$ cat src/rtl/direction_queue_pkg.sv
// Shared constants for the direction queue: one-hot directions, PS/2 scan
// codes, parser state encoding and a direction-reversal helper.
package direction_queue_pkg;

    localparam int unsigned DIR_W   = 5;
    localparam int unsigned BYTE_W  = 8;
    localparam int unsigned PST_W   = 2;

    // One-hot applied directions
    localparam logic [DIR_W-1:0] DIR_NONE  = 5'b00000;
    localparam logic [DIR_W-1:0] DIR_RIGHT = 5'b00001;
    localparam logic [DIR_W-1:0] DIR_DOWN  = 5'b00010;
    localparam logic [DIR_W-1:0] DIR_LEFT  = 5'b00100;
    localparam logic [DIR_W-1:0] DIR_UP    = 5'b01000;
    localparam logic [DIR_W-1:0] DIR_STOP  = 5'b10000;

    // PS/2 set-2 prefixes
    localparam logic [BYTE_W-1:0] SC_EXT       = 8'hE0;
    localparam logic [BYTE_W-1:0] SC_BRK       = 8'hF0;
    // Extended (arrow) make codes
    localparam logic [BYTE_W-1:0] SC_EXT_RIGHT = 8'h74;
    localparam logic [BYTE_W-1:0] SC_EXT_DOWN  = 8'h72;
    localparam logic [BYTE_W-1:0] SC_EXT_LEFT  = 8'h6B;
    localparam logic [BYTE_W-1:0] SC_EXT_UP    = 8'h75;
    // Plain make codes
    localparam logic [BYTE_W-1:0] SC_D         = 8'h23;
    localparam logic [BYTE_W-1:0] SC_S         = 8'h1B;
    localparam logic [BYTE_W-1:0] SC_A         = 8'h1C;
    localparam logic [BYTE_W-1:0] SC_W         = 8'h1D;
    localparam logic [BYTE_W-1:0] SC_SPACE     = 8'h29;

    // Parser states
    localparam logic [PST_W-1:0] PST_IDLE    = 2'd0;
    localparam logic [PST_W-1:0] PST_EXT     = 2'd1;
    localparam logic [PST_W-1:0] PST_BRK     = 2'd2;
    localparam logic [PST_W-1:0] PST_EXT_BRK = 2'd3;

    // 180-degree opposite: swap RIGHT<->LEFT and DOWN<->UP, STOP unchanged
    function automatic logic [DIR_W-1:0] dir_opposite(input logic [DIR_W-1:0] d);
        return {d[4], d[1:0], d[3:2]};
    endfunction

endpackage

$ cat src/rtl/direction_queue_parser.sv
// PS/2 scan-code parser: tracks E0/F0 prefixes and decodes make codes into a
// one-hot direction. Outputs are combinational and valid in the cycle of the
// final key_valid byte.
//   i_clk, i_rst_n   : clock, async active-low reset
//   i_clear          : synchronous return to IDLE
//   i_key_data/valid : scan-code byte and its strobe
//   o_dir_c          : decoded one-hot direction (zero when none)
//   o_valid_c        : one-cycle strobe qualifying o_dir_c
module ps2_dir_parser
    import direction_queue_pkg::*;
#(
    parameter int unsigned WASD_EN = 1
) (
    input  logic              i_clk,
    input  logic              i_rst_n,
    input  logic              i_clear,
    input  logic [BYTE_W-1:0] i_key_data,
    input  logic              i_key_valid,
    output logic [DIR_W-1:0]  o_dir_c,
    output logic              o_valid_c
);

    logic [PST_W-1:0] r_state;
    logic [PST_W-1:0] w_state_nxt;
    logic [DIR_W-1:0] w_dir;

    function automatic logic [DIR_W-1:0] decode_plain(input logic [BYTE_W-1:0] b);
        logic [DIR_W-1:0] d;
        d = DIR_NONE;
        if (b == SC_SPACE) begin
            d = DIR_STOP;
        end else if (WASD_EN != 0) begin
            case (b)
                SC_D:    d = DIR_RIGHT;
                SC_S:    d = DIR_DOWN;
                SC_A:    d = DIR_LEFT;
                SC_W:    d = DIR_UP;
                default: d = DIR_NONE;
            endcase
        end
        return d;
    endfunction

    function automatic logic [DIR_W-1:0] decode_ext(input logic [BYTE_W-1:0] b);
        logic [DIR_W-1:0] d;
        case (b)
            SC_EXT_RIGHT: d = DIR_RIGHT;
            SC_EXT_DOWN:  d = DIR_DOWN;
            SC_EXT_LEFT:  d = DIR_LEFT;
            SC_EXT_UP:    d = DIR_UP;
            default:      d = DIR_NONE;
        endcase
        return d;
    endfunction

    // State register
    always_ff @(posedge i_clk or negedge i_rst_n) begin
        if (!i_rst_n) begin
            r_state <= PST_IDLE;
        end else begin
            r_state <= w_state_nxt;
        end
    end

    // Next state and decode
    always_comb begin
        w_state_nxt = r_state;
        w_dir       = DIR_NONE;
        if (i_clear) begin
            w_state_nxt = PST_IDLE;
        end else if (i_key_valid) begin
            case (r_state)
                PST_IDLE: begin
                    if (i_key_data == SC_EXT) begin
                        w_state_nxt = PST_EXT;
                    end else if (i_key_data == SC_BRK) begin
                        w_state_nxt = PST_BRK;
                    end else begin
                        w_dir = decode_plain(i_key_data);
                    end
                end
                PST_EXT: begin
                    if (i_key_data == SC_BRK) begin
                        w_state_nxt = PST_EXT_BRK;
                    end else begin
                        w_dir       = decode_ext(i_key_data);
                        w_state_nxt = PST_IDLE;
                    end
                end
                // Break-code byte is swallowed
                default: w_state_nxt = PST_IDLE;
            endcase
        end
    end

    assign o_dir_c   = w_dir;
    assign o_valid_c = |w_dir;

endmodule

$ cat src/rtl/direction_queue.sv
// Snake-game turn queue: parses PS/2 scan codes into directions, rejects
// no-op and reversing turns, buffers accepted turns and applies one per step.
//   clk, reset   : clock, async active-low reset
//   key_data     : PS/2 scan-code byte, qualified by key_valid
//   step         : game tick, pops one queued turn
//   clear        : synchronous flush to STOP with empty queue
//   direction    : one-hot applied direction
//   queue_count  : pending turns
//   overflow     : one-cycle pulse when an accepted turn is dropped
module direction_queue
    import direction_queue_pkg::*;
#(
    parameter int unsigned DEPTH   = 4,
    parameter int unsigned WASD_EN = 1
) (
    input  logic                       clk,
    input  logic                       reset,
    input  logic [7:0]                 key_data,
    input  logic                       key_valid,
    input  logic                       step,
    input  logic                       clear,
    output logic [4:0]                 direction,
    output logic [$clog2(DEPTH+1)-1:0] queue_count,
    output logic                       overflow
);

    localparam int unsigned CNT_W = $clog2(DEPTH + 1);
    localparam int unsigned PTR_W = $clog2(DEPTH);

    logic [DIR_W-1:0] r_mem [DEPTH];
    logic [PTR_W-1:0] r_wr_ptr;
    logic [PTR_W-1:0] r_rd_ptr;
    logic [CNT_W-1:0] r_count;
    logic [DIR_W-1:0] r_dir;
    logic             r_overflow;

    logic [DIR_W-1:0] w_dec_dir;
    logic             w_dec_valid;
    logic [PTR_W-1:0] w_tail_ptr;
    logic [DIR_W-1:0] w_ref;
    logic             w_empty;
    logic             w_full;
    logic             w_accept;
    logic             w_pop;
    logic             w_push;
    logic             w_drop;

    ps2_dir_parser #(
        .WASD_EN (WASD_EN)
    ) u_parser (
        .i_clk       (clk),
        .i_rst_n     (reset),
        .i_clear     (clear),
        .i_key_data  (key_data),
        .i_key_valid (key_valid),
        .o_dir_c     (w_dec_dir),
        .o_valid_c   (w_dec_valid)
    );

    assign w_empty    = (r_count == '0);
    assign w_full     = (r_count == CNT_W'(DEPTH));
    assign w_tail_ptr = r_wr_ptr - PTR_W'(1);
    // New turns are judged against the last queued turn, else the live one
    assign w_ref      = w_empty ? r_dir : r_mem[w_tail_ptr];

    // Turn acceptance: no repeats, no reversals, STOP only once
    always_comb begin
        w_accept = 1'b0;
        if (w_dec_valid) begin
            if (w_dec_dir == DIR_STOP) begin
                w_accept = (w_ref != DIR_STOP);
            end else if (w_ref == DIR_STOP) begin
                w_accept = 1'b1;
            end else begin
                w_accept = (w_dec_dir != w_ref) && (w_dec_dir != dir_opposite(w_ref));
            end
        end
    end

    // A pop in the same cycle frees the slot, so a full queue can still push
    assign w_pop  = step && !w_empty;
    assign w_push = w_accept && (!w_full || w_pop);
    assign w_drop = w_accept && w_full && !w_pop;

    // Queue storage, pointers and applied direction
    always_ff @(posedge clk or negedge reset) begin
        if (!reset) begin
            for (int i = 0; i < int'(DEPTH); i++) begin
                r_mem[i] <= DIR_NONE;
            end
            r_wr_ptr   <= '0;
            r_rd_ptr   <= '0;
            r_count    <= '0;
            r_dir      <= DIR_STOP;
            r_overflow <= 1'b0;
        end else if (clear) begin
            r_wr_ptr   <= '0;
            r_rd_ptr   <= '0;
            r_count    <= '0;
            r_dir      <= DIR_STOP;
            r_overflow <= 1'b0;
        end else begin
            r_overflow <= w_drop;
            if (w_push) begin
                r_mem[r_wr_ptr] <= w_dec_dir;
                r_wr_ptr        <= r_wr_ptr + PTR_W'(1);
            end
            if (w_pop) begin
                r_dir    <= r_mem[r_rd_ptr];
                r_rd_ptr <= r_rd_ptr + PTR_W'(1);
            end
            if (w_push && !w_pop) begin
                r_count <= r_count + CNT_W'(1);
            end else if (w_pop && !w_push) begin
                r_count <= r_count - CNT_W'(1);
            end
        end
    end

    assign direction   = r_dir;
    assign queue_count = r_count;
    assign overflow    = r_overflow;

endmodule

$ cat config.mk
export PLATFORM = ihp-sg13g2
export DESIGN_NAME = direction_queue
export DESIGN_NICKNAME = d
export VERILOG_FILES = /design/src/rtl/direction_queue_pkg.sv /design/src/rtl/direction_queue_parser.sv /design/src/rtl/direction_queue.sv
export SDC_FILE = /design/constraint.sdc
export NUM_CORES = 1
export LEC_CHECK = 0
export ABC_CLOCK_PERIOD_IN_PS = 3150
export BUFFER_PORTS_ARGS = -buffer_cell sg13g2_buf_1
export CAP_MARGIN = 10
export CORE_ASPECT_RATIO = 1.5
export CORE_MARGIN = 22
export CORE_UTILIZATION = 45
export DETAILED_ROUTE_END_ITERATION = 8
export MAX_ROUTING_LAYER = Metal4
export PLACE_DENSITY_LB_ADDON = 0.1
export SLEW_MARGIN = 10
export SYNTH_ARGS = -nofsm -noshare
export SYNTH_HDL_FRONTEND = slang
export SYNTH_SLANG_ARGS = --single-unit
$ cat constraint.sdc
create_clock -name clk -period 3.15 [get_ports clk]
set_clock_uncertainty 0.05 [all_clocks]
set_input_delay 0.63 -clock clk [delete_from_list [all_inputs] [get_ports clk]]
set_output_delay 0.63 -clock clk [all_outputs]
set_load 0.01 [all_outputs]
### Word level (Yosys, flattened, before mapping)

Cells that the tools add are included.

* latch bits: 0
* memories: 0
* memory bits (writable): 0
* input bits: 13
* memory bits (read-only): 0
* bits in registers: 35

* equal/unequal tests: 19
* mux-type cells: 38
* $lt $le $gt $ge: 4
* shifts and indexed selects: 0
* reduce and logical (&&, ||, !) cells: 22
* div/mod/pow operators: 0
* add/subtract/negate cells: 5
* multipliers: 0
* bitwise operators: 4

Operators by type and width (number)
* 2-to-1 mux 5 bit: 14
* equality test 8 x 7 -> 1 bit, second input constant: 4
* one-hot mux 4 bit (4 select lines): 2
* equality test 8 x 5 -> 1 bit, second input constant: 3
* binary-select mux 5 bit (select 2 bit): 2
* bitwise mux 20 bit: 1
* 2-to-1 mux 2 bit: 9
* equality test 8 x 6 -> 1 bit, second input constant: 2
* equality test 8 bit, second input constant: 2
* demux 5 bit (select 2 bit): 1
* equality test 5 bit, second input constant: 2
* inequality test 5 bit: 2
* one-hot mux 5 bit (2 select lines): 1
* greater-or-equal comparator 3 bit, second input constant: 3
* 2-to-1 mux 3 bit: 3
* NOT 2 -> 3 bit: 3
* logical AND 1 bit: 8
* nonzero test 2 bit: 3
* inequality test 5 bit, second input constant: 1
* OR reduction 5 bit: 1
* adder 2 x 1 -> 2 bit, second input constant: 2
* zero test 1 bit: 4
* 2-to-1 mux 1 bit: 4
* inequality test 4 x 2 -> 1 bit, second input constant: 1
* 13 further kinds: 14

### Logic depth before layout (Yosys ltp)

Gate-level depths: netlist (run 1).

* depth after elaboration: 19
* depth in mapped cells: 10
* gate-level depth less buffers: 8

### Modules after synthesis

From an unflattened synthesis (run 1), not the netlist that was laid out.

* cell total of the unflattened synthesis: 216
* area, all modules: 4049.7 sq um

By module, submodules not included
* direction_queue: sequential area each 1616.6 sq um, area each 3499.9 sq um, instances 1, cells an instance 170
* ps2_dir_parser: sequential area each 98.0 sq um, area each 549.7 sq um, instances 1, cells an instance 46

### Worst setup path before layout (run 1)

No wires, ideal clock.

* path type: input to register
* from: in clear
* to: reg r_mem[18] in the netlist's numbering
* arrival time: 2.059 ns
* setup slack: 0.919 ns
* library setup time: 0.122 ns
* stages: 10
* cell sequence: buf_8 nand2b_2 nor4_2 a22oi_1 xor2_1 nand4_1 a21oi_2 buf_8 nor4_2 mux2_1

* word-level cells in the longest chain between the ends: 8
* elaborated cells between the ends (all ways): 13

RTL lines
* from (decl): line direction_queue.sv:21 `input logic clear,`
* 2-to-1 mux 5 bit: line direction_queue_parser.sv:69 `if (i_clear) begin`
* inequality test 5 bit: line direction_queue.sv:75 `w_accept = (w_dec_dir != w_ref) && (w_dec_dir != dir_opposite(w_ref));`
* logical AND 1 bit: line direction_queue.sv:75
* 2-to-1 mux 1 bit: line direction_queue.sv:72 `end else if (w_ref == DIR_STOP) begin`
* 2-to-1 mux 1 bit: line direction_queue.sv:70 `if (w_dec_dir == DIR_STOP) begin`
* 2-to-1 mux 1 bit: line direction_queue.sv:69 `if (w_dec_valid) begin`
* logical AND 1 bit: line direction_queue.sv:82 `assign w_push = w_accept && (!w_full || w_pop);`
* AND reduction 2 bit (no line)
* to (signal, indexed assignment): line direction_queue.sv:105 `r_mem[r_wr_ptr] <= w_dec_dir;`
* to (decl): line direction_queue.sv:30 `logic [DIR_W-1:0] r_mem [DEPTH];`

Parallel ways exist; a longest one is shown, timed or not.
A chain may end at the register's enable or synchronous reset.

### Final worst setup path (run 1)

* from: in clear
* to: reg r_mem[14] in the netlist's numbering

Same word-level chain as after synthesis.

==> report_table.html, run 1 <==
<table>
<tr><th>Metric</th><th>Value</th></tr>
<tr><th colspan="2">Worst setup path</th></tr>
<tr><td>Kind of start point of the critical path</td><td>primary input</td></tr>
<tr><td>Combined buffer and inverter count along the critical path</td><td>1</td></tr>
<tr><td>CP Data Required Time</td><td>3210 ps</td></tr>
<tr><td>Cell with the largest stage delay on the worst path</td><td>sg13g2_nor4_2</td></tr>
<tr><td>Cell breakdown of the critical path</td><td>buf_1 &gt; nand2b_2 &gt; nor4_2 &gt; a22oi_1 &gt; xor2_1 &gt; nand4_1 &gt; a21oi_2 &gt; nor4_2 &gt; mux2_1</td></tr>
<tr><td>Critical path arrival</td><td>2510 ps</td></tr>
<tr><td>Type of the setup path with the least slack</td><td>in -&gt; reg</td></tr>
<tr><td>Dominant delay contributor by cell family on the critical path</td><td>simple AND/OR/NAND/NOR gates</td></tr>
<tr><td>Cell seen most often among critical-path stages</td><td>sg13g2_nor4_2</td></tr>
<tr><td>Critical Path End Type</td><td>flop</td></tr>
<tr><td>Worst Path Max Fanout</td><td>8</td></tr>
<tr><td>Crit-path max cell delay</td><td>490 ps</td></tr>
<tr><th colspan="2">Clock network</th></tr>
<tr><td>Clock Pin Slew Worst Setup and Hold Paths</td><td>40 ps</td></tr>
<tr><td>Count of instances resized after the clock tree is built</td><td>0</td></tr>
<tr><td>Clock tree from TritonCTS</td><td>done</td></tr>
<tr><td>Buffer levels on the longest clock path</td><td>2</td></tr>
<tr><td>Count of clock tree sinks</td><td>35</td></tr>
<tr><td>H-tree level count</td><td>3</td></tr>
<tr><td>Hold buffer count at CTS</td><td>0</td></tr>
<tr><td>Post-CTS Repair Setup Buffers</td><td>0</td></tr>
<tr><td>Buffer type at the clock tree root</td><td>sg13g2_buf_4</td></tr>
<tr><td>Num CTS Buffers</td><td>9</td></tr>
<tr><td>Clock insertion delay at the later pin of the skew report</td><td>230 ps</td></tr>
<tr><th colspan="2">Flow run</th></tr>
<tr><td>Max Cap Violations</td><td>0</td></tr>
<tr><th colspan="2">Logic synthesis</th></tr>
<tr><td>Cell count after synthesis</td><td>221</td></tr>
<tr><td>Count of cell types in the netlist</td><td>32</td></tr>
<tr><td>Number of nets in the synthesized netlist</td><td>234</td></tr>
<tr><td>Mean area per synthesized cell</td><td>18.7 sq um</td></tr>
<tr><td>Post-synthesis cell area</td><td>4140 sq um</td></tr>
<tr><td>Library cell occupying the most area in the post-synthesis netlist</td><td>sg13g2_dfrbpq_1</td></tr>
<tr><td>Top area cells in the synthesized netlist</td><td>sg13g2_dfrbpq_1 41%, sg13g2_mux2_1 11%, sg13g2_mux4_1 9.2%</td></tr>
<tr><td>Sequential share of the synthesized area</td><td>41.5%</td></tr>
<tr><td>Synth top area share</td><td>41.5%</td></tr>
<tr><td>Synth warn</td><td>1</td></tr>
<tr><td>Number of synthesized register bits</td><td>35</td></tr>
<tr><th colspan="2">Global route</th></tr>
<tr><td>Number of antenna violations at the first check in global routing</td><td>0</td></tr>
<tr><td>Pin count of the biggest net entering global routing</td><td>9</td></tr>
<tr><td>Global-route usage over all layers</td><td>7.96%</td></tr>
<tr><td>Via count of the first global-routing pass</td><td>1777</td></tr>
<tr><td>GRT Residual Overflow</td><td>0</td></tr>
<tr><td>First-pass GRT wire length</td><td>12100 um</td></tr>
<tr><th colspan="2">Placement</th></tr>
<tr><td>Number of input and output port buffers inserted</td><td>21</td></tr>
<tr><td>Post-place setup slack</td><td>477 ps</td></tr>
<tr><td>GP Congestion</td><td>0.624</td></tr>
<tr><td>Total half-perimeter wirelength after legalization and detailed placement</td><td>5840 um</td></tr>
<tr><th colspan="2">Status</th></tr>
<tr><td>Result of the run</td><td>completed</td></tr>
<tr><th colspan="2">Layout</th></tr>
<tr><td>Area growth from synthesis to final layout</td><td>7.33%</td></tr>
<tr><td>Most common cell after layout, fill and taps aside</td><td>sg13g2_dfrbpq_1</td></tr>
<tr><td>Core occupancy in the finished layout</td><td>50.3%</td></tr>
<tr><td>Count of inserted antenna diode cells</td><td>0</td></tr>
<tr><td>Share of post-route cells with drive strength above 1</td><td>8.46%</td></tr>
<tr><td>Most frequent cells in the layout</td><td>35 x sg13g2_dfrbpq_1, 34 x sg13g2_buf_1, 26 x sg13g2_mux2_1</td></tr>
<tr><td># nets final</td><td>270</td></tr>
<tr><th colspan="2">Detailed routing</th></tr>
<tr><td>Residual antenna-violating net count after detailed routing</td><td>0</td></tr>
<tr><td>WL/cell</td><td>29.7 um</td></tr>
<tr><td>Number of remaining DRC errors</td><td>0</td></tr>
<tr><td>Number of optimization iterations in the first detailed-route pass</td><td>4</td></tr>
<tr><td>Vias per std cell</td><td>6.78</td></tr>
<tr><td>Number of vias in the routed layout</td><td>1764</td></tr>
<tr><td>Metal2 WL</td><td>4260 um</td></tr>
<tr><td>Metal3 Wirelength</td><td>3290 um</td></tr>
<tr><td>DRT Wirelength</td><td>7730 um</td></tr>
<tr><td>Detailed Route Iter0 Violations</td><td>59</td></tr>
<tr><td>Routed Metal4 length</td><td>175 um</td></tr>
<tr><th colspan="2">Pwr</th></tr>
<tr><td>Leakage power figure</td><td>288 nW</td></tr>
<tr><td>Cell area power density</td><td>249 nW/um^2</td></tr>
<tr><td>Maximum ir drop on the vdd rail</td><td>1300 uV</td></tr>
<tr><th colspan="2">Die</th></tr>
<tr><td>Starting Density</td><td>46.9%</td></tr>
<tr><td>Vertical extent of the die</td><td>161 um</td></tr>
<tr><td>Number of cell rows</td><td>30</td></tr>
<tr><td>Top-level port count</td><td>22</td></tr>
<tr><td>Die Footprint</td><td>19700 sq um</td></tr>
<tr><td>Die span in x</td><td>122 um</td></tr>
<tr><td>Area of the core region</td><td>8820 sq um</td></tr>
<tr><td>Number of tap cells added at floorplan</td><td>0</td></tr>
<tr><th colspan="2">STA</th></tr>
<tr><td>Count of endpoints failing setup in the final report</td><td>0</td></tr>
<tr><td>Total negative slack for setup checks</td><td>0 ps</td></tr>
<tr><td>Final period demand of the worst path</td><td>2450 ps</td></tr>
<tr><td>Worst-Margin Slew</td><td>528 ps</td></tr>
<tr><td>Worst relative slew slack</td><td>78.9%</td></tr>
<tr><td>Max Fclk</td><td>409 MHz</td></tr>
<tr><td>Count of pins over their slew limit</td><td>0</td></tr>
<tr><td>Share of the clock period used by the worst path after layout</td><td>77.7%</td></tr>
<tr><td>Unrepaired setup endpoints after global routing</td><td>no</td></tr>
<tr><td>Final count of hold timing violations</td><td>0</td></tr>
<tr><td>Pins over their fanout limit</td><td>0</td></tr>
<tr><td>Post-route worst setup slack</td><td>704 ps</td></tr>
<tr><th colspan="2">Worst hold path</th></tr>
<tr><td>Type of the worst min-delay path</td><td>reg -&gt; reg</td></tr>
</table>
-- cells in the mapped netlist --
cell and instances:
sg13g2_dfrbpq_1 35, sg13g2_mux2_1 26, sg13g2_nand2_1 20, sg13g2_nor2_1 20, sg13g2_mux4_1 10, sg13g2_nand2b_1 8, sg13g2_xnor2_1 8, sg13g2_a21oi_1 7
sg13g2_inv_1 6, sg13g2_nor2b_1 6, sg13g2_nor4_1 6, sg13g2_nor4_2 6, sg13g2_o21ai_1 6, sg13g2_or4_1 6, sg13g2_buf_1 5, sg13g2_nand4_1 5
sg13g2_or3_1 5, sg13g2_a21oi_2 4, sg13g2_nor3_1 4, sg13g2_or2_1 4, sg13g2_buf_2 3, sg13g2_nand3b_1 3, sg13g2_xor2_1 3, sg13g2_a21o_1 2
sg13g2_a22oi_1 2, sg13g2_and3_1 2, sg13g2_and4_1 2, sg13g2_buf_8 2, sg13g2_nand3_1 2, sg13g2_and2_1 1, sg13g2_nand2b_2 1, sg13g2_nor3_2 1
-- kinds of logic after synthesis --
kind of cell,count (synthesis),synth area share [%]
and+or+nand+nor,102,25.2
AOI/OAI and AO/OA,21,5.40
xor gates and xnor gates,11,3.86
buffers and inverters,16,3.47
muxes,36,20.6
DFF,35,41.5
-- per-stage QoR --
| step | instances | hold WS (ps) | total power [mW] | cell area, sq um |
|---|---|---|---|---|
| 4_1_cts | 260 | 277 | 1.11 | 4440 |
| 5_1_grt | 260 | 294 | 1.16 | 4440 |
| 3_5_place_dp | 246 | 262 | 0.898 | 4280 |
| 2_1_floorplan | 221 | 243 | 0.854 | 4140 |
| 3_3_place_gp | 246 | 262 | 0.897 | 4280 |
| 6_report | 260 | 270 | 1.11 | 4440 |
-- tightest hold or removal path: stages, from the launching register on --
cell,delay (ps)
sg13g2_dfrbpq_1,190
sg13g2_nand2_1,40
sg13g2_a21oi_1,60
-- worst paths after layout --
kind	startpoint	endpoint	slack [ps]	cells past startpoint
min	direction[3]	direction[3]	270	2
min in group asynchronous	reset	r_mem[15]	650	1
max in group asynchronous	reset	direction[2]	1760	4
min reg2reg	direction[3]	direction[3]	270	2
max reg2reg	r_wr_ptr[1]	r_mem[14]	920	8
max	clear	r_mem[14]	700	9
-- routing by layer --
metal | global-route usage (%) | share of wire, % | vias up
Metal5 | - | 0 | -
Metal3 | 8.60 | 43 | 26
Metal2 | 15.1 | 55 | 818
Metal1 | - | - | 920
Metal4 | 0 | 2.3 | 0
-- registers in the layout, indices dropped and copies added (netlist names) --
name              count
direction             5
overflow              1
queue_count           3
r_mem                20
r_rd_ptr              2
r_wr_ptr              2
u_parser.r_state      2
-- power breakdown --
| part | total (mW) | internal, mW | switching, mW |
|---|---|---|---|
| clock | 0.218 | 0.109 | 0.109 |
| combinational | 0.235 | 0.0982 | 0.137 |
| sequential | 0.652 | 0.629 | 0.0231 |
| total | 1.11 | 0.837 | 0.269 |
-- area by class of cell --
cell class	instances	area, sq um
multi-input cells	170	2280
inverters	6	32.7
clock inverters	5	27.2
repair buffers	35	256
fillers	515	4380
flip-flops and latches	35	1710
clock buffers	9	131
Power figures use the tool's default switching activity.
==> run 2, diff against run 1 <==
--- a/config.mk
+++ b/config.mk
@@ -5,7 +5,7 @@
 export SDC_FILE = /design/constraint.sdc
 export NUM_CORES = 1
 export LEC_CHECK = 0
-export ABC_CLOCK_PERIOD_IN_PS = 3150
+export ABC_CLOCK_PERIOD_IN_PS = 2400
 export BUFFER_PORTS_ARGS = -buffer_cell sg13g2_buf_1
 export CAP_MARGIN = 10
 export CORE_ASPECT_RATIO = 1.5
==> constraint.sdc (replaced) <==
create_clock -name clk -period 2.4 [get_ports clk]
set_clock_uncertainty 0.05 [all_clocks]
set_input_delay 0.48 -clock clk [delete_from_list [all_inputs] [get_ports clk]]
set_output_delay 0.48 -clock clk [all_outputs]
set_load 0.01 [all_outputs]
==> run 2 against run 1 <==
  * Design area increased by 1.5%
  * Utilization increased by 0.74 points
  * Sequential share of layout area down 0.56 points
  * First-iteration DRC count increased by 110%
  * Final cell count grew 3.1%
  * Setup slack lost 410 ps
  * Largest power group unchanged
==> report_table.html, run 2 (same netlist as run 1, synthesis figures left out) <==
<table>
<tr><th>Metric</th><th>Value</th></tr>
<tr><th colspan="2">Status</th></tr>
<tr><td>Result of the run</td><td>completed (unchanged)</td></tr>
<tr><th colspan="2">Global route</th></tr>
<tr><td>First-pass GRT wire length</td><td>12200 um (was 12100 um)</td></tr>
<tr><td>Global-route usage over all layers</td><td>8.08% (was 7.96%)</td></tr>
<tr><td>GR Util Metal4</td><td>0.0237% (was 0%)</td></tr>
<tr><td>Global-route Metal3 utilization</td><td>8.53% (was 8.60%)</td></tr>
<tr><td>Metal2 track demand over resource</td><td>15.6% (was 15.1%)</td></tr>
<tr><td>Via count of the first global-routing pass</td><td>1812 (was 1777)</td></tr>
<tr><td>Number of antenna violations at the first check in global routing</td><td>0 (unchanged)</td></tr>
<tr><td>Most congested layer reported by global routing</td><td>Metal2 (unchanged)</td></tr>
<tr><td>Pin count of the biggest net entering global routing</td><td>9 (unchanged)</td></tr>
<tr><td>GRT Residual Overflow</td><td>0 (unchanged)</td></tr>
<tr><th colspan="2">Pwr</th></tr>
<tr><td>Maximum ir drop on the vdd rail</td><td>4980 uV (was 1300 uV)</td></tr>
<tr><td>Sequential share of power</td><td>59.1% (was 59.0%)</td></tr>
<tr><td>Total power after layout</td><td>1.45 mW (was 1.11 mW)</td></tr>
<tr><td>Cell area power density</td><td>322 nW/um^2 (was 249 nW/um^2)</td></tr>
<tr><td>Net switching power of the design</td><td>352 uW (was 269 uW)</td></tr>
<tr><td>Combinational fraction of design power</td><td>21.5% (was 21.3%)</td></tr>
<tr><td>Design internal power</td><td>1.10 mW (was 837 uW)</td></tr>
<tr><td>Leakage power figure</td><td>283 nW (was 288 nW)</td></tr>
<tr><td>Net Sw Frac</td><td>24.2% (was 24.3%)</td></tr>
<tr><td>Clock share of power</td><td>19.4% (was 19.7%)</td></tr>
<tr><th colspan="2">Worst setup path</th></tr>
<tr><td>Crit path launch</td><td>key_data[5] (was clear)</td></tr>
<tr><td>Critical path arrival</td><td>2160 ps (was 2510 ps)</td></tr>
<tr><td>Worst r2r path cells</td><td>9 (was 8)</td></tr>
<tr><td>Worst setup endpoint</td><td>r_mem[7] (was r_mem[14])</td></tr>
<tr><td>Kind of start point of the critical path</td><td>primary input (unchanged)</td></tr>
<tr><td>Setup slack on the worst flop-to-flop path</td><td>360 ps (was 920 ps)</td></tr>
<tr><td>Worst reg2reg path endpoint</td><td>r_mem[7] (was r_mem[14])</td></tr>
<tr><td>Worst Path Max Fanout</td><td>8 (unchanged)</td></tr>
<tr><td>Type of the setup path with the least slack</td><td>in -&gt; reg (unchanged)</td></tr>
<tr><td>CP Data Required Time</td><td>2460 ps (was 3210 ps)</td></tr>
<tr><td>R2r startpoint</td><td>u_parser.r_state[0] (was r_wr_ptr[1])</td></tr>
<tr><td>Critical Path End Type</td><td>flop (unchanged)</td></tr>
<tr><th colspan="2">Clock network</th></tr>
<tr><td>Count of clock tree sinks</td><td>35 (unchanged)</td></tr>
<tr><td>Clock Pin Slew Worst Setup and Hold Paths</td><td>40 ps (about the same)</td></tr>
<tr><td>Hold buffer count at CTS</td><td>0 (unchanged)</td></tr>
<tr><td>Clock insertion delay at the later pin of the skew report</td><td>230 ps (about the same)</td></tr>
<tr><td>Post-CTS Repair Setup Buffers</td><td>0 (unchanged)</td></tr>
<tr><td>Buffer type at the clock tree root</td><td>sg13g2_buf_4 (unchanged)</td></tr>
<tr><td>Clock tree from TritonCTS</td><td>done (unchanged)</td></tr>
<tr><td>H-tree level count</td><td>3 (unchanged)</td></tr>
<tr><td>Buffer levels on the longest clock path</td><td>2 (unchanged)</td></tr>
<tr><td>Num CTS Buffers</td><td>9 (unchanged)</td></tr>
<tr><td>Count of instances resized after the clock tree is built</td><td>0 (unchanged)</td></tr>
<tr><th colspan="2">STA</th></tr>
<tr><td>Unrepaired setup endpoints after global routing</td><td>no (unchanged)</td></tr>
<tr><td>Total negative slack for setup checks</td><td>0 ps (unchanged)</td></tr>
<tr><td>Max Fclk</td><td>476 MHz</td></tr>
<tr><td>Final period demand of the worst path</td><td>2100 ps</td></tr>
<tr><td>Post-route worst setup slack</td><td>298 ps (was 704 ps)</td></tr>
<tr><td>Count of endpoints failing setup in the final report</td><td>0 (unchanged)</td></tr>
<tr><td>Worst relative slew slack</td><td>76.4% (was 78.9%)</td></tr>
<tr><td>Pins over their fanout limit</td><td>0 (unchanged)</td></tr>
<tr><td>Minimum hold slack</td><td>275 ps (was 270 ps)</td></tr>
<tr><td>Worst-Margin Slew</td><td>591 ps (was 528 ps)</td></tr>
<tr><td>Count of pins over their slew limit</td><td>0 (unchanged)</td></tr>
<tr><td>Final count of hold timing violations</td><td>0 (unchanged)</td></tr>
<tr><td>Share of the clock period used by the worst path after layout</td><td>87.6%</td></tr>
<tr><th colspan="2">Layout</th></tr>
<tr><td>Total area of sequential cells</td><td>1710 sq um (unchanged)</td></tr>
<tr><td># fillers</td><td>521 (was 515)</td></tr>
<tr><td>Number of flip-flops under the largest register name</td><td>20 (unchanged)</td></tr>
<tr><td>Share of post-route cells with drive strength above 1</td><td>9.70% (was 8.46%)</td></tr>
<tr><td>Count of inserted antenna diode cells</td><td>0 (unchanged)</td></tr>
<tr><td>Area growth from synthesis to final layout</td><td>8.91% (was 7.33%)</td></tr>
<tr><td>Most frequent cells in the layout</td><td>38 x sg13g2_buf_1, 35 x sg13g2_dfrbpq_1, 26 x sg13g2_mux2_1 (was 35 x sg13g2_dfrbpq_1, 34 x sg13g2_buf_1, 26 x sg13g2_mux2_1)</td></tr>
<tr><td>Cell area after layout</td><td>4500 sq um (was 4440 sq um)</td></tr>
<tr><td>Area of the multi-input gates</td><td>2280 sq um (unchanged)</td></tr>
<tr><td>Most common cell after layout, fill and taps aside</td><td>sg13g2_buf_1 (was sg13g2_dfrbpq_1)</td></tr>
<tr><td>Register containing the most flip-flops in the final layout</td><td>r_mem (unchanged)</td></tr>
<tr><td># nets final</td><td>278 (was 270)</td></tr>
<tr><th colspan="2">Die</th></tr>
<tr><td>Area of the core region</td><td>8820 sq um (unchanged)</td></tr>
<tr><td>Die Footprint</td><td>19700 sq um (unchanged)</td></tr>
<tr><td>Vertical extent of the die</td><td>161 um (unchanged)</td></tr>
<tr><td>Number of cell rows</td><td>30 (unchanged)</td></tr>
<tr><td>Number of tap cells added at floorplan</td><td>0 (unchanged)</td></tr>
<tr><td>Top-level port count</td><td>22 (unchanged)</td></tr>
<tr><td>Starting Density</td><td>46.9% (unchanged)</td></tr>
<tr><td>Die span in x</td><td>122 um (unchanged)</td></tr>
<tr><th colspan="2">Detailed routing</th></tr>
<tr><td>Number of remaining DRC errors</td><td>0 (unchanged)</td></tr>
<tr><td>Number of optimization iterations in the first detailed-route pass</td><td>5 (was 4)</td></tr>
<tr><td>Number of vias in the routed layout</td><td>1822 (was 1764)</td></tr>
<tr><td>Detailed Route Iter0 Violations</td><td>123 (was 59)</td></tr>
<tr><td>DRT Wirelength</td><td>7890 um (was 7730 um)</td></tr>
<tr><td>Residual antenna-violating net count after detailed routing</td><td>0 (unchanged)</td></tr>
<tr><td>Vias per std cell</td><td>6.80 (was 6.78)</td></tr>
<tr><td>WL/cell</td><td>29.4 um (was 29.7 um)</td></tr>
<tr><th colspan="2">Worst hold path</th></tr>
<tr><td>Type of the worst min-delay path</td><td>reg -&gt; reg (unchanged)</td></tr>
<tr><th colspan="2">Placement</th></tr>
<tr><td>Post-place setup slack</td><td>100 ps (was 477 ps)</td></tr>
<tr><td>DP Area</td><td>4350 sq um (was 4280 sq um)</td></tr>
<tr><td>GP Congestion</td><td>0.635 (was 0.624)</td></tr>
<tr><td>Total half-perimeter wirelength after legalization and detailed placement</td><td>6260 um (was 5840 um)</td></tr>
<tr><td>Number of input and output port buffers inserted</td><td>21 (unchanged)</td></tr>
<tr><th colspan="2">Flow run</th></tr>
<tr><td>Max Cap Violations</td><td>0 (unchanged)</td></tr>
</table>
run 2: changes by cell type in the layout (fill, tap and decap cells not counted):
cell	change
sg13g2_buf_1	+4
sg13g2_buf_2	+4
run 2: worst min-delay path by stage:
stage                       from      endpoint  slack, ps  depth (start not counted)
floorplan           direction[4]  direction[4]        240                          2
finish              direction[4]  direction[4]        280                          2
CTS                 direction[4]  direction[4]        280                          2
global route            r_mem[6]      r_mem[6]        290                          1
detailed placement  direction[4]  direction[4]        260                          2
global placement    direction[4]  direction[4]        260                          2
run 2: cell type report:
type,count,share of cell area [%]
inverter,6,0.725
multi-input combinational,170,50.6
sequential,35,38.1
clock inverter,5,0.604
timing repair buffer,43,7.13
clock buffer,9,2.90
run 2: critical path, stage by stage:
cell and delay [ps]:
sg13g2_buf_1 80, sg13g2_nand3b_1 170, sg13g2_or4_1 250, sg13g2_a21oi_2 170
sg13g2_xnor2_1 150, sg13g2_nand4_1 190, sg13g2_a21oi_2 250, sg13g2_nor4_2 100
sg13g2_buf_2 170, sg13g2_mux2_1 160
run 2: per-stage QoR:
stage | utilization [%] | std cells
after floorplan | - | 221
after global placement | 49.3 | 254
after detailed placement | 49.3 | 254
after CTS | 51.1 | 268
after global routing | 51.1 | 268
final | 51.1 | 268
run 2: power by group through the flow:
stage	sequential (mW)	combinational [mW]	clock, mW
after floorplan	0.849	0.272	0
after global placement	0.867	0.309	0
after detailed placement	0.867	0.309	0
after CTS	0.858	0.310	0.289
after global routing	0.860	0.335	0.313
final	0.858	0.312	0.281
run 2: per-layer routing:
| layer | vias to the layer above | wire length (um) |
|---|---|---|
| Metal3 | 32 | 3220 |
| Metal4 | 0 | 196 |
| Metal1 | 937 | - |
| Metal5 | - | 0 |
| Metal2 | 853 | 4480 |
==> run 3, diff against run 2 <==
--- a/config.mk
+++ b/config.mk
@@ -10,7 +10,7 @@
 export CAP_MARGIN = 10
 export CORE_ASPECT_RATIO = 1.5
 export CORE_MARGIN = 22
-export CORE_UTILIZATION = 45
+export CORE_UTILIZATION = 60
 export DETAILED_ROUTE_END_ITERATION = 8
 export MAX_ROUTING_LAYER = Metal4
 export PLACE_DENSITY_LB_ADDON = 0.1
@@ -18,3 +18,4 @@
 export SYNTH_ARGS = -nofsm -noshare
 export SYNTH_HDL_FRONTEND = slang
 export SYNTH_SLANG_ARGS = --single-unit
+export TNS_END_PERCENT = 1
==> run 3 against run 2 <==
  * Setup slack got worse by 67 ps
  * Critical endpoint is now r_mem[5]
  * Largest cell class unchanged
  * Design area decreased by 0.48%
  * Non-clock buffer count decreased by 2
  * Register-to-register slack got worse by 50 ps
==> report_table.html, run 3 (same netlist as run 1, synthesis figures left out) <==
<table>
<tr><th>Metric</th><th>Value</th></tr>
<tr><th colspan="2">Die</th></tr>
<tr><td>Number of cell rows</td><td>26 (was 30)</td></tr>
<tr><td>Top-level port count</td><td>22 (unchanged)</td></tr>
<tr><td>Starting Density</td><td>62.2% (was 46.9%)</td></tr>
<tr><td>Die Footprint</td><td>16300 sq um (was 19700 sq um)</td></tr>
<tr><td>Die span in x</td><td>112 um (was 122 um)</td></tr>
<tr><td>Area of the core region</td><td>6650 sq um (was 8820 sq um)</td></tr>
<tr><td>Vertical extent of the die</td><td>146 um (was 161 um)</td></tr>
<tr><td>Number of tap cells added at floorplan</td><td>0 (unchanged)</td></tr>
<tr><th colspan="2">Worst setup path</th></tr>
<tr><td>Cell with the largest stage delay on the worst path</td><td>sg13g2_nor4_2 (was sg13g2_or4_1)</td></tr>
<tr><td>Critical Path End Type</td><td>flop (unchanged)</td></tr>
<tr><td>CP Data Required Time</td><td>2450 ps (was 2460 ps)</td></tr>
<tr><td>Combined buffer and inverter count along the critical path</td><td>1 (was 2)</td></tr>
<tr><td>Critical path arrival</td><td>2220 ps (was 2160 ps)</td></tr>
<tr><td>Critical Path Stages</td><td>9 (was 10)</td></tr>
<tr><td>Type of the setup path with the least slack</td><td>in -&gt; reg (unchanged)</td></tr>
<tr><td>Setup slack on the worst flop-to-flop path</td><td>310 ps (was 360 ps)</td></tr>
<tr><td>Cell breakdown of the critical path</td><td>buf_1 &gt; nor4_2 &gt; nand4_1 &gt; a21oi_2 &gt; xnor2_1 &gt; nand4_1 &gt; a21oi_2 &gt; nor4_2 &gt; mux2_1 (was buf_1 &gt; nand3b_1 &gt; or4_1 &gt; a21oi_2 &gt; xnor2_1 &gt; nand4_1 &gt; a21oi_2 &gt; nor4_2 &gt; buf_2 &gt; mux2_1)</td></tr>
<tr><td>Kind of start point of the critical path</td><td>primary input (unchanged)</td></tr>
<tr><td>Worst setup endpoint</td><td>r_mem[5] (was r_mem[7])</td></tr>
<tr><td>Worst r2r path cells</td><td>8 (was 9)</td></tr>
<tr><td>R2r startpoint</td><td>r_wr_ptr[1] (was u_parser.r_state[0])</td></tr>
<tr><td>Crit path launch</td><td>key_data[6] (was key_data[5])</td></tr>
<tr><td>Worst reg2reg path endpoint</td><td>r_mem[5] (was r_mem[7])</td></tr>
<tr><td>Worst Path Max Fanout</td><td>8 (unchanged)</td></tr>
<tr><td>Crit-path max cell delay</td><td>410 ps (was 250 ps)</td></tr>
<tr><td>Dominant delay contributor by cell family on the critical path</td><td>simple AND/OR/NAND/NOR gates (unchanged)</td></tr>
<tr><th colspan="2">Detailed routing</th></tr>
<tr><td>DRT Wirelength</td><td>7890 um (about the same)</td></tr>
<tr><td>Detailed Route Iter0 Violations</td><td>117 (was 123)</td></tr>
<tr><td>Vias per std cell</td><td>6.95 (was 6.80)</td></tr>
<tr><td>WL/cell</td><td>29.7 um (was 29.4 um)</td></tr>
<tr><td>Number of remaining DRC errors</td><td>0 (unchanged)</td></tr>
<tr><td>Number of optimization iterations in the first detailed-route pass</td><td>4 (was 5)</td></tr>
<tr><td>Number of vias in the routed layout</td><td>1849 (was 1822)</td></tr>
<tr><td>Residual antenna-violating net count after detailed routing</td><td>0 (unchanged)</td></tr>
<tr><th colspan="2">STA</th></tr>
<tr><td>Final count of hold timing violations</td><td>0 (unchanged)</td></tr>
<tr><td>Max Fclk</td><td>461 MHz (was 476 MHz)</td></tr>
<tr><td>Share of the clock period used by the worst path after layout</td><td>90.4% (was 87.6%)</td></tr>
<tr><td>Total negative slack for setup checks</td><td>0 ps (unchanged)</td></tr>
<tr><td>Post-route worst setup slack</td><td>231 ps (was 298 ps)</td></tr>
<tr><td>Count of endpoints failing setup in the final report</td><td>0 (unchanged)</td></tr>
<tr><td>Count of pins over their slew limit</td><td>0 (unchanged)</td></tr>
<tr><td>Pins over their fanout limit</td><td>0 (unchanged)</td></tr>
<tr><td>Worst relative slew slack</td><td>76.0% (was 76.4%)</td></tr>
<tr><td>Final period demand of the worst path</td><td>2170 ps (was 2100 ps)</td></tr>
<tr><td>Unrepaired setup endpoints after global routing</td><td>no (unchanged)</td></tr>
<tr><td>Worst-Margin Slew</td><td>601 ps (was 591 ps)</td></tr>
<tr><th colspan="2">Pwr</th></tr>
<tr><td>Design internal power</td><td>1.10 mW (about the same)</td></tr>
<tr><td>Combinational fraction of design power</td><td>21.5% (about the same)</td></tr>
<tr><td>Maximum ir drop on the vdd rail</td><td>3250 uV (was 4980 uV)</td></tr>
<tr><td>Sequential share of power</td><td>58.9% (was 59.1%)</td></tr>
<tr><td>Net Sw Frac</td><td>24.0% (was 24.2%)</td></tr>
<tr><td>Cell area power density</td><td>324 nW/um^2 (was 322 nW/um^2)</td></tr>
<tr><td>Net switching power of the design</td><td>349 uW (was 352 uW)</td></tr>
<tr><td>Leakage power figure</td><td>153 nW (was 283 nW)</td></tr>
<tr><td>Clock share of power</td><td>19.5% (was 19.4%)</td></tr>
<tr><th colspan="2">Clock network</th></tr>
<tr><td>Clock Pin Slew Worst Setup and Hold Paths</td><td>40 ps (about the same)</td></tr>
<tr><td>Clock insertion delay at the later pin of the skew report</td><td>220 ps (was 230 ps)</td></tr>
<tr><td>Num CTS Buffers</td><td>9 (unchanged)</td></tr>
<tr><td>Post-CTS Repair Setup Buffers</td><td>0 (unchanged)</td></tr>
<tr><td>H-tree level count</td><td>3 (unchanged)</td></tr>
<tr><td>Buffer levels on the longest clock path</td><td>2 (unchanged)</td></tr>
<tr><td>Count of instances resized after the clock tree is built</td><td>0 (unchanged)</td></tr>
<tr><td>Clock tree from TritonCTS</td><td>done (unchanged)</td></tr>
<tr><td>Buffer type at the clock tree root</td><td>sg13g2_buf_4 (unchanged)</td></tr>
<tr><td>Count of clock tree sinks</td><td>35 (unchanged)</td></tr>
<tr><td>Hold buffer count at CTS</td><td>0 (unchanged)</td></tr>
<tr><th colspan="2">Placement</th></tr>
<tr><td>Number of input and output port buffers inserted</td><td>21 (unchanged)</td></tr>
<tr><td>Total half-perimeter wirelength after legalization and detailed placement</td><td>6160 um (was 6260 um)</td></tr>
<tr><td>DP Area</td><td>4320 sq um (was 4350 sq um)</td></tr>
<tr><td>GP Congestion</td><td>0.579 (was 0.635)</td></tr>
<tr><td>Post-place setup slack</td><td>8.36 ps (was 100 ps)</td></tr>
<tr><th colspan="2">Global route</th></tr>
<tr><td>First-pass GRT wire length</td><td>12800 um (was 12200 um)</td></tr>
<tr><td>Via count of the first global-routing pass</td><td>1910 (was 1812)</td></tr>
<tr><td>Pin count of the biggest net entering global routing</td><td>9 (unchanged)</td></tr>
<tr><td>GRT Residual Overflow</td><td>0 (unchanged)</td></tr>
<tr><td>Number of antenna violations at the first check in global routing</td><td>0 (unchanged)</td></tr>
<tr><td>Global-route usage over all layers</td><td>9.94% (was 8.08%)</td></tr>
<tr><th colspan="2">Layout</th></tr>
<tr><td>Cell area after layout</td><td>4480 sq um (was 4500 sq um)</td></tr>
<tr><td>Area growth from synthesis to final layout</td><td>8.38% (was 8.91%)</td></tr>
<tr><td>Number of flip-flops under the largest register name</td><td>20 (unchanged)</td></tr>
<tr><td>Share of post-route cells with drive strength above 1</td><td>8.27% (was 9.70%)</td></tr>
<tr><td>Most common cell after layout, fill and taps aside</td><td>sg13g2_buf_1 (unchanged)</td></tr>
<tr><td>Register containing the most flip-flops in the final layout</td><td>r_mem (unchanged)</td></tr>
<tr><td>Count of inserted antenna diode cells</td><td>0 (unchanged)</td></tr>
<tr><td>Core occupancy in the finished layout</td><td>67.4% (was 51.1%)</td></tr>
<tr><td>Most frequent cells in the layout</td><td>40 x sg13g2_buf_1, 35 x sg13g2_dfrbpq_1, 26 x sg13g2_mux2_1 (was 38 x sg13g2_buf_1, 35 x sg13g2_dfrbpq_1, 26 x sg13g2_mux2_1)</td></tr>
<tr><td># nets final</td><td>276 (was 278)</td></tr>
<tr><th colspan="2">Status</th></tr>
<tr><td>Result of the run</td><td>completed (unchanged)</td></tr>
<tr><th colspan="2">Worst hold path</th></tr>
<tr><td>Type of the worst min-delay path</td><td>reg -&gt; reg (unchanged)</td></tr>
<tr><th colspan="2">Flow run</th></tr>
<tr><td>Max Cap Violations</td><td>0 (unchanged)</td></tr>
</table>
run 3: cell count changes in the layout (fill, tap and decap cells not counted), sizes merged:
cell and delta:
buf -2
run 3: worst min path at each step:
stage                            start      endpoint  slack, ps  cells past startpoint
after floorplan           direction[4]  direction[4]        240                      2
after global placement    direction[1]  direction[1]        250                      2
after detailed placement  direction[3]  direction[3]        260                      2
after CTS                 direction[3]  direction[3]        270                      2
after global routing      direction[3]  direction[3]        290                      2
final                     direction[3]  direction[3]        270                      2
run 3: power by group through the flow:
stage	Combinational (mW)	Sequential, mW	Clock [mW]
after floorplan	0.272	0.849	0
after global placement	0.307	0.864	0
after detailed placement	0.313	0.865	0
after CTS	0.314	0.855	0.290
after global routing	0.342	0.858	0.314
final	0.312	0.855	0.283
run 3: worst register-to-register path, stage by stage (launching register included):
cell and delay (ps):
sg13g2_dfrbpq_1 350, sg13g2_buf_1 160, sg13g2_mux4_1 230, sg13g2_mux2_1 150, sg13g2_xnor2_1 120, sg13g2_nand4_1 90, sg13g2_a21oi_2 140, sg13g2_nor4_2 410
sg13g2_mux2_1 250
run 3: per-layer routing:
layer | global-route usage (%) | routed length [um]
Metal2 | 21.0 | 4560
Metal4 | 0.204 | 514
Metal3 | 8.90 | 2820
Metal5 | - | 0
run 3: layout make-up:
cell class / instances / area [sq um]
Sequential cell: 35 / 1710
Timing Repair Buffer: 41 / 299
Fill cell: 335 / 2170
Clock inverter: 5 / 27.2
Clock buffer: 9 / 131
Inverter: 6 / 32.7
Multi-Input combinational cell: 170 / 2280
run 3: per-stage QoR:
stage	power, mW	cells	hold slack (ps)
floorplan	1.12	221	243
global placement	1.17	252	246
detailed placement	1.18	252	258
CTS	1.46	266	270
global route	1.51	266	288
finish	1.45	266	271
